==> src/rtl/counter_sequencer_pkg.sv <==
// Shared types and widths for the command-driven counter sequencer.
package counter_sequencer_pkg;

    localparam int unsigned PRESC_W = 8;
    localparam int unsigned OP_W    = 3;
    localparam int unsigned ARG_W   = 8;

    typedef enum logic [OP_W-1:0] {
        OP_NOP     = 3'd0,
        OP_STOP    = 3'd1,
        OP_RUN     = 3'd2,
        OP_LOAD    = 3'd3,
        OP_TARGET  = 3'd4,
        OP_STEP    = 3'd5,
        OP_SET_DIV = 3'd6,
        OP_CLEAR   = 3'd7
    } op_e;

    typedef enum logic [1:0] {
        ST_IDLE   = 2'd0,
        ST_RUN    = 2'd1,
        ST_TARGET = 2'd2
    } state_e;

endpackage

==> src/rtl/tick_prescaler.sv <==
// Programmable rate divider: tick is high in the cycle where presc == div.
module tick_prescaler
    import counter_sequencer_pkg::*;
(
    input  logic               clk,
    input  logic               rst_n,
    input  logic               clear,
    input  logic               div_we,
    input  logic [PRESC_W-1:0] div_in,
    output logic               tick
);

    logic [PRESC_W-1:0] r_presc;
    logic [PRESC_W-1:0] r_div;

    assign tick = (r_presc == r_div);

    // A divider write also restarts the phase so the new rate starts clean.
    always_ff @(posedge clk or negedge rst_n) begin
        if (!rst_n) begin
            r_presc <= '0;
            r_div   <= '0;
        end else begin
            if (div_we) begin
                r_div <= div_in;
            end
            if (clear || div_we || tick) begin
                r_presc <= '0;
            end else begin
                r_presc <= r_presc + PRESC_W'(1);
            end
        end
    end

endmodule

==> src/rtl/counter_sequencer.sv <==
// Command-driven up-counter with prescaled RUN/TARGET modes and done/wrap pulses.
module counter_sequencer
    import counter_sequencer_pkg::*;
#(
    parameter int unsigned WIDTH = 4
) (
    input  logic             clk,
    input  logic             rst_n,
    input  logic             cmd_valid,
    output logic             cmd_ready,
    input  logic [OP_W-1:0]  cmd_op,
    input  logic [ARG_W-1:0] cmd_arg,
    output logic [WIDTH-1:0] count,
    output logic             busy,
    output logic             done,
    output logic             wrap
);

    state_e             r_state;
    logic [WIDTH-1:0]   r_count;
    logic [WIDTH-1:0]   r_tgt;
    logic               r_done;
    logic               r_wrap;

    state_e             w_state_nxt;
    logic [WIDTH-1:0]   w_count_nxt;
    logic [WIDTH-1:0]   w_tgt_nxt;
    logic               w_done_nxt;
    logic               w_wrap_nxt;
    logic               w_presc_clr;
    logic               w_div_we;
    logic [PRESC_W-1:0] w_div_in;
    logic               w_tick;
    logic               w_accept;
    op_e                w_op;
    logic [WIDTH-1:0]   w_count_inc;
    logic [WIDTH-1:0]   w_arg;
    logic               w_all_ones;

    assign cmd_ready   = (r_state != ST_TARGET);
    assign busy        = (r_state != ST_IDLE);
    assign count       = r_count;
    assign done        = r_done;
    assign wrap        = r_wrap;

    assign w_accept    = cmd_valid && cmd_ready;
    assign w_op        = op_e'(cmd_op);
    assign w_arg       = cmd_arg[WIDTH-1:0];
    assign w_count_inc = r_count + WIDTH'(1);
    assign w_all_ones  = &r_count;

    tick_prescaler u_presc (
        .clk    (clk),
        .rst_n  (rst_n),
        .clear  (w_presc_clr),
        .div_we (w_div_we),
        .div_in (w_div_in),
        .tick   (w_tick)
    );

    // Next-state and datapath; an accepted non-NOP command owns this edge.
    always_comb begin
        w_state_nxt = r_state;
        w_count_nxt = r_count;
        w_tgt_nxt   = r_tgt;
        w_done_nxt  = 1'b0;
        w_wrap_nxt  = 1'b0;
        w_presc_clr = 1'b0;
        w_div_we    = 1'b0;
        w_div_in    = cmd_arg;

        if (w_accept && (w_op != OP_NOP)) begin
            case (w_op)
                OP_STOP: begin
                    w_state_nxt = ST_IDLE;
                end
                OP_RUN: begin
                    w_state_nxt = ST_RUN;
                    w_presc_clr = 1'b1;
                end
                OP_LOAD: begin
                    w_count_nxt = w_arg;
                    w_presc_clr = 1'b1;
                end
                OP_TARGET: begin
                    w_tgt_nxt   = w_arg;
                    w_state_nxt = ST_TARGET;
                    w_presc_clr = 1'b1;
                end
                OP_STEP: begin
                    w_count_nxt = w_count_inc;
                    w_wrap_nxt  = w_all_ones;
                    w_state_nxt = ST_IDLE;
                end
                OP_SET_DIV: begin
                    w_div_we = 1'b1;
                end
                OP_CLEAR: begin
                    w_count_nxt = '0;
                    w_div_we    = 1'b1;
                    w_div_in    = '0;
                    w_state_nxt = ST_IDLE;
                end
                default: begin
                end
            endcase
        end else begin
            case (r_state)
                ST_RUN: begin
                    if (w_tick) begin
                        w_count_nxt = w_count_inc;
                        w_wrap_nxt  = w_all_ones;
                    end
                end
                ST_TARGET: begin
                    // Target already reached at acceptance: finish without counting.
                    if (r_count == r_tgt) begin
                        w_state_nxt = ST_IDLE;
                        w_done_nxt  = 1'b1;
                    end else if (w_tick) begin
                        w_count_nxt = w_count_inc;
                        w_wrap_nxt  = w_all_ones;
                        if (w_count_inc == r_tgt) begin
                            w_state_nxt = ST_IDLE;
                            w_done_nxt  = 1'b1;
                        end
                    end
                end
                default: begin
                end
            endcase
        end
    end

    always_ff @(posedge clk or negedge rst_n) begin
        if (!rst_n) begin
            r_state <= ST_IDLE;
            r_count <= '0;
            r_tgt   <= '0;
            r_done  <= 1'b0;
            r_wrap  <= 1'b0;
        end else begin
            r_state <= w_state_nxt;
            r_count <= w_count_nxt;
            r_tgt   <= w_tgt_nxt;
            r_done  <= w_done_nxt;
            r_wrap  <= w_wrap_nxt;
        end
    end

endmodule

==> config.mk <==
export PLATFORM = asap7
export DESIGN_NAME = counter_sequencer
export DESIGN_NICKNAME = d
export VERILOG_FILES = /design/src/rtl/counter_sequencer_pkg.sv /design/src/rtl/tick_prescaler.sv /design/src/rtl/counter_sequencer.sv
export SDC_FILE = /design/constraint.sdc
export NUM_CORES = 1
export LEC_CHECK = 0
export BUFFER_PORTS_ARGS = -buffer_cell BUFx2_ASAP7_75t_R
export CAP_MARGIN = 20
export CORE_MARGIN = 3
export CORE_UTILIZATION = 59
export CORNER = TC
export DETAILED_ROUTE_END_ITERATION = 7
export GPL_TIMING_DRIVEN = 0
export PLACE_DENSITY = 0.82
export SYNTH_ARGS = -nofsm -noshare
export SYNTH_HDL_FRONTEND = slang
export SYNTH_SLANG_ARGS = --single-unit
==> constraint.sdc <==
# times in ps, capacitances in fF
create_clock -name clk -period 355 [get_ports clk]
set_input_delay 17.75 -clock clk [delete_from_list [all_inputs] [get_ports clk]]
set_output_delay 17.75 -clock clk [all_outputs]
set_load 1 [all_outputs]
==> qor_table.md, run 1 <==
| Parameter | This run | Unit |
| --- | --- | --- |
| Worst-Margin Slew | 125 | ps |
| Cell area after technology mapping | 26.5 | um^2 |
| Synth-to-Final Area Change | 20.8 | % |
| Instance count along the most critical hold path | 4 | - |
| Clock input transition at the sequential cells of the worst setup and hold paths | 49 | ps |
| Post-synthesis async set-or-reset flop share | 100 | % |
| Number of standard cells after synthesis | 178 | - |
| Most frequent cells after synthesis | DFFASRHQNx1, INVx1, AO21x1 | - |
| Power density of the placed cells | 13900 | mW/mm^2 |
| Root buffer cell | BUFx2 | - |
| Cell taking the most area after synthesis | DFFASRHQNx1 | - |
| Crit-path max FO | 6 | - |
| Final setup violating endpoints | 0 | - |
| Library cell with the highest instance count after synthesis | DFFASRHQNx1 | - |
| Worst EP arrival | 325 | ps |
| Kind of critical path | reg -> reg | - |
| Number of distinct library cells after synthesis | 34 | - |
| Worst EP required | 399 | ps |
| H-tree level count | 1 | - |
| Outcome | complete, no violations | - |
| Count of boundary I/O pins | 22 | - |
| Highest ir drop seen on vdd | 5720 | uV |
| Leakage component of the power | 20.8 | nW |
| Post-detailed-route via-to-cell ratio | 6.28 | - |
| Seq. cell area | 10.6 | um^2 |
| TritonCTS clock tree | built | - |
| Clock period minus worst slack | 280 | ps |
| Number of pins exceeding their max-slew limit in the final report | 0 | - |
| Clock buffer count from CTS | 3 | - |
| Setup repair after global routing missed its margin | no | - |
| Worst Hold Margin | 3.73 | ps |
| Effective utilization at floorplan | 64.2 | % |
| DR vias | 1834 | - |
| Via count of the first global-routing pass | 1725 | - |
| Total Nets Final | 261 | - |
| Largest net degree at the start of global routing | 29 | - |
| Worst Clk Skew | 5.91 | ps |
| Total routed wirelength | 503 | um |
| Number of port buffers | 18 | - |
| Site row count | 23 | - |
| Global-route wire length before repair | 807 | um |
| Total Routing Usage GR | 3.72 | % |
| Final antenna diode count | 0 | - |
| Die X | 12.7 | um |
| Yosys Warn Count | 1 | - |
| Routability Congestion | 0.500 | - |
| Max cap viols | 0 | - |
| Setup TNS | 0 | ps |
| Residual antenna-violating net count after detailed routing | 0 | - |
| Register area share after synthesis | 40.1 | % |
| Count of clock tree sinks | 28 | - |
| Iteration-0 DRC Markers | 129 | - |
| Remaining Overflow, GRT | 0 | - |
| Max_slew headroom | 60.9 | % |
| Top flip-flop cell by instance count after synthesis | DFFASRHQNx1 | - |
| Multi-input logic area | 13.5 | um^2 |
| Clock tree buffer depth | 2 | - |
| Fillers | 216 | - |
| Startpoint kind of the worst setup timing path | register | - |
| Die ar. | 161 | um^2 |
| Chip Height | 12.7 | um |
| DRC violation count after routing | 0 | - |
| Final hold violation count | 0 | - |
| Post-cts resize count | 0 | - |
| Number of cells on the worst reg-to-reg path | 5 | - |
| Average cell area after synthesis | 0.149 | um^2 |
| Post-CTS Setup Inserts | 0 | - |
| Detailed Place HPWL | 384 | um |
| Synth top area cells | DFFASRHQNx1, XNOR2x2, AO21x1 | - |
| Portion of synthesized cell area occupied by the leading cell type | 40.1 | % |
| Register bit total from synthesis | 28 | - |
| Area of the core region | 41.2 | um^2 |
| Final critical-path share of the clock period | 78.9 | % |
| WL/cell | 1.72 | um |
| Fraction of final layout cells sized beyond drive strength 1 | 35.0 | % |
| Kind of end point of the critical path | register | - |
| Number of detailed-routing iterations run before antenna repair | 2 | - |
| Class of the most critical hold timing path | in -> reg | - |
| Highest attainable clock frequency | 3570 | MHz |
| Clock latency of the later-clocked register in the worst-skew pair | 54 | ps |
## cell usage in the layout (no fill, tap or decap), types with 2 or more instances in the layout
cell type / count
OA21x2: 4
XNOR2x1: 4
DFFASRHQNx1: 28
OR3x1: 7
AND2x2: 4
NOR3x1: 2
XOR2x2: 3
OA211x2: 3
OR2x2: 2
AND4x1: 3
BUFx2: 42
NAND2x1: 9
NOR2x1: 6
AND4x2: 2
OAI21x1: 5
AOI221x1: 4
XNOR2x2: 11
AO21x1: 17
TIEHIx1: 28
BUFx6f: 5
BUFx3: 3
AND3x1: 15
AOI21x1: 3
INVx1: 21
AOI22x1: 5
## area by class of cell
cell class | count | share of cell area [%]
Inverter | 22 | 3.33
Timing Repair Buffer | 37 | 8.44
Clock buffer | 3 | 0.684
Buffer | 11 | 3.92
Tap cell | 46 | 4.20
Multi-Input combinational cell | 116 | 42.2
Clock inverter | 1 | 0.228
Tie cell | 28 | 3.83
Sequential cell | 28 | 33.2
## what timing repair did
action,in CTS,in global routing
hold endpoints to repair,46,0
setup endpoints to repair,0,0
hold buffers,19,0
## kinds of logic (layout without fill, tap and decap cells)
group                     Yosys count  after routing  synth area share, %
DFF                                28             28                 40.1
other                               1             28                0.165
buffers and inverters              33             74                 8.76
xor gates and xnor gates           18             18                 11.1
and+or+nand+nor                    54             54                 19.9
AOI/OAI and AO/OA                  44             44                 19.9
## per-stage QoR
step | power, W | util [%] | worst slack, ps | area [um^2] | std cells
floorplan | 0.000366 | - | 93.0 | 27.6 | 205
global placement | 0.000399 | 73.5 | 82.5 | 30.3 | 269
detailed placement | 0.000403 | 73.5 | 79.5 | 30.3 | 269
CTS | 0.000445 | 77.5 | 75.2 | 32.0 | 292
global route | 0.000462 | 77.5 | 69.2 | 32.0 | 292
finish | 0.000443 | 77.5 | 74.8 | 32.0 | 292
## worst paths after layout
kind | end | startpoint | slack (ps)
max | u_presc.r_presc[7] | u_presc.r_presc[0] | 75
min | count[2] | cmd_arg[2] | 4
max reg2reg | u_presc.r_presc[7] | u_presc.r_presc[0] | 75
min reg2reg | count[3] | count[3] | 62
max in group asynchronous | done | rst_n | 318
min in group asynchronous | u_presc.r_presc[0] | rst_n | 6
## state kept, by name, summed over array words and instances, names as in the netlist
name	count
count	4
r_state	2
r_tgt	4
u_presc.r_div	8
u_presc.r_presc	8
done	1
wrap	1
## where the power goes
group          internal [W]  switching [W]  leakage, nW
Clock             0.0000101      0.0000288        0.281
Combinational      0.000133       0.000127         16.0
Sequential         0.000117      0.0000262         4.53
## worst max-delay path, cell delays in order (launching register included)
cell and delay, ps:
DFFASRHQNx1 90, OR4x1 57, OR3x1 41, OR2x2 29, XOR2x2 33, AND2x2 20
## metal layers
metal	wire length (um)	global-route usage (%)
M2	181	8.12
M3	241	7.13
M4	68	1.97
M5	11	0.839
M6	0	0
M7	0	0
Note: power is estimated with default switching activity, not from simulation.
==> run 2, diff against run 1 <==
Settings changed: CORE_UTILIZATION 59 to 53, PLACE_DENSITY 0.82 to 0.78.
Clock period 355 ps to 253 ps, I/O delays scaled along.
==> run 2 against run 1 <==
The run now ends with negative hold slack, negative setup slack unresolved; setup slack got worse by 82 ps; wire length up 4.2%; register-to-register slack worse by 82 ps; via count is 7.2% higher; final cell count increased by 10%; combinational power increased by 71%.
==> qor_table.md, run 2 (synthesis gave the netlist of run 1 again) <==
| Parameter | This run | Unit | Delta |
| --- | --- | --- | --- |
| Multi-input logic area | 13.7 | um^2 | +1.4% |
| Share of power burned in registers | 28.1 | % | -4.3 points |
| Reg2Reg Setup Slack | -7 | ps | -82 ps |
| Largest net degree at the start of global routing | 29 | - | unchanged |
| Max_slew headroom | 61.3 | % | +0.38 points |
| Setup repair after global routing missed its margin | yes | - |  |
| Effective utilization at floorplan | 55.8 | % | -8.3 points |
| Total Routing Usage GR | 3.88 | % | +0.17 points |
| Number of pins exceeding their max-slew limit in the final report | 0 | - | unchanged |
| Cell Int Power | 0.000421 | W | +62% |
| Area of the core region | 47.4 | um^2 | +15% |
| Number of port buffers | 18 | - | unchanged |
| Final critical-path share of the clock period | 103 | % | +24 points |
| Leakage component of the power | 24.6 | nW | +18% |
| TritonCTS clock tree | built | - |  |
| Startpoint kind of the worst setup timing path | register | - |  |
| Switching fraction of total power | 39.5 | % | -1.7 points |
| Crit-path max FO | 4 | - | -2 |
| Registers with the highest flip-flop counts | u_presc.r_div x8, u_presc.r_presc x8 | - |  |
| Site row count | 25 | - | +8.7% |
| Number of detailed-routing iterations run before antenna repair | 3 | - | +1 |
| Comb pwr share | 64.0 | % | +5.2 points |
| Count of clock tree sinks | 28 | - | unchanged |
| Slowest-stage cell, CP | DFFASRHQNx1 | - |  |
| Share of the core filled with cells in the final layout | 73.3 | % | -4.2 points |
| Clock tree buffer depth | 2 | - | unchanged |
| H-tree level count | 1 | - | unchanged |
| Worst Clk Skew | 6.70 | ps | +0.790 ps |
| Worst EP required | 290 | ps | -109 ps |
| WL/cell | 1.63 | um | -5.5% |
| Cells along the critical path | BUFx6f -> XNOR2x1 -> AND4x2 -> OA221x2 -> OR3x2 -> AOI22x1 | - |  |
| Count of boundary I/O pins | 22 | - | unchanged |
| Outcome | finished with violations | - |  |
| Chip Height | 13.1 | um | +2.9% |
| Routability Congestion | 0.512 | - | +2.5% |
| Share of power burned in the clock network | 7.8 | % | -1.0 points |
| Total routed wirelength | 524 | um | +4.2% |
| DRC violation count after routing | 0 | - | unchanged |
| Seq. cell area | 10.6 | um^2 | unchanged |
| Kind of critical path | reg -> reg | - |  |
| Fillers | 235 | - | +8.8% |
| Crit-path max cell delay | 70 | ps | -20 ps |
| Clock latency of the later-clocked register in the worst-skew pair | 54 | ps | about the same |
| Iteration-0 DRC Markers | 49 | - | -62% |
| Remaining Overflow, GRT | 0 | - | unchanged |
| Highest ir drop seen on vdd | 5530 | uV | -3.3% |
| Worst-Margin Slew | 124 | ps | -1.23 ps |
| Detailed Place HPWL | 377 | um | -1.7% |
| Worst setup path startpoint | count[1] | - |  |
| Worst EP arrival | 297 | ps | -28 ps |
| Clock buffer count from CTS | 3 | - | unchanged |
| Net Sw Power | 0.000275 | W | +51% |
| Die X | 13.1 | um | +2.9% |
| Worst reg2reg startpoint | count[1] | - |  |
| Clock period minus worst slack | 260 | ps | -20.2 ps |
| Leading cell type in the layout, fill and taps excluded | BUFx2 | - |  |
| Synth-to-Final Area Change | 31.2 | % |  |
| Failing checks | negative hold slack, negative setup slack | - |  |
| Max cap viols | 0 | - | unchanged |
| Capture point of the worst path | count[0] | - |  |
| Die ar. | 171 | um^2 | +5.9% |
| Highest attainable clock frequency | 3850 | MHz | +7.8% |
| Class of the most critical hold timing path | in -> async | - |  |
| Residual antenna-violating net count after detailed routing | 0 | - | unchanged |
| DR vias | 1966 | - | +7.2% |
| Worst flop-to-flop path endpoint | count[0] | - |  |
| Slack of the critical path | -7.06 | ps | -81.8 ps |
| Total Nets Final | 287 | - | +10% |
| Fraction of final layout cells sized beyond drive strength 1 | 42.3 | % | +7.3 points |
| Root buffer cell | BUFx2 | - |  |
| Most frequent cells in the layout | BUFx2, DFFASRHQNx1, TIEHIx1, INVx1, BUFx3 | - |  |
| Post-detailed-route via-to-cell ratio | 6.11 | - | -2.8% |
| Power density of the placed cells | 20100 | mW/mm^2 | +45% |
| Number of cells on the worst reg-to-reg path | 6 | - | +1 |
| Worst Hold Margin | -0.627 | ps | -4.36 ps |
| Final setup violating endpoints | 5 | - | +5 |
| Global-route wire length before repair | 852 | um | +5.6% |
| Final antenna diode count | 0 | - | unchanged |
| Via count of the first global-routing pass | 1799 | - | +4.3% |
| Final hold violation count | 3 | - | +3 |
| Kind of end point of the critical path | register | - |  |
| Clock input transition at the sequential cells of the worst setup and hold paths | 50 | ps | about the same |
==> run 2: area by class of cell <==
cell class	instances	area share (%)
Multi-Input combinational cell	116	39.4
Sequential cell	28	30.6
Timing Repair Buffer	64	14.4
Tap cell	50	4.20
Buffer	10	3.99
Tie cell	28	3.53
Inverter	22	3.06
Clock buffer	3	0.630
Clock inverter	1	0.210
==> run 2: power groups by stage <==
stage	Combinational [W]	Sequential (W)	Clock [W]
6_report	0.000446	0.000196	0.0000545
5_1_grt	0.000469	0.000199	0.0000585
4_1_cts	0.000437	0.000196	0.0000548
3_5_place_dp	0.000360	0.000206	0
3_3_place_gp	0.000356	0.000205	0
2_1_floorplan	0.000312	0.000201	0
==> run 2: critical path: cells and delay by family (launching register included) <==
kind / cells / cell delay [ps]
buffers and inverters: 1 / 23
AND/OR/NAND/NOR: 2 / 69
flip-flops: 1 / 70
AO/OA/AOI/OAI: 2 / 60
XOR/XNOR: 1 / 21
==> run 2: layer usage <==
metal | up-vias | GRT usage, % | wire length [um]
M1 | 758 | - | -
M2 | 1080 | 8.80 | 198
M3 | 114 | 7.19 | 243
M4 | 14 | 1.66 | 57
M5 | 0 | 1.23 | 24
M6 | 0 | 0 | 0
M7 | - | 0 | 0
==> run 2: how the worst min path moves through the flow <==
stage	to	startpoint	slack, ps
6_report	u_presc.r_presc[4]	rst_n	-0.6
2_1_floorplan	count[0]	rst_n	-9
5_1_grt	count[1]	cmd_arg[1]	0.04
4_1_cts	count[3]	cmd_arg[3]	0.05
3_3_place_gp	r_state[0]	cmd_op[0]	26
3_5_place_dp	r_state[0]	cmd_op[0]	27
==> run 2: per-stage QoR <==
step | cell area (um^2) | worst slack [ps] | cells | power [W] | setup TNS (ps)
6_report | 34.7 | -7.06 | 322 | 0.000696 | -29.8
2_1_floorplan | 27.6 | -8.41 | 205 | 0.000514 | -37.9
4_1_cts | 34.3 | -5.00 | 319 | 0.000688 | -20.6
3_3_place_gp | 30.4 | -22.3 | 273 | 0.000562 | -121
5_1_grt | 34.7 | -14.1 | 322 | 0.000726 | -66.9
3_5_place_dp | 30.4 | -23.5 | 273 | 0.000566 | -132
==> run 2: what timing repair did <==
item	4_1_cts	5_1_grt
setup buffers	18	2
endpoints found under the setup margin	20	20
resized for setup	7	3
hold endpoints to repair	46	2
hold buffers	24	2
pin swaps	11	4
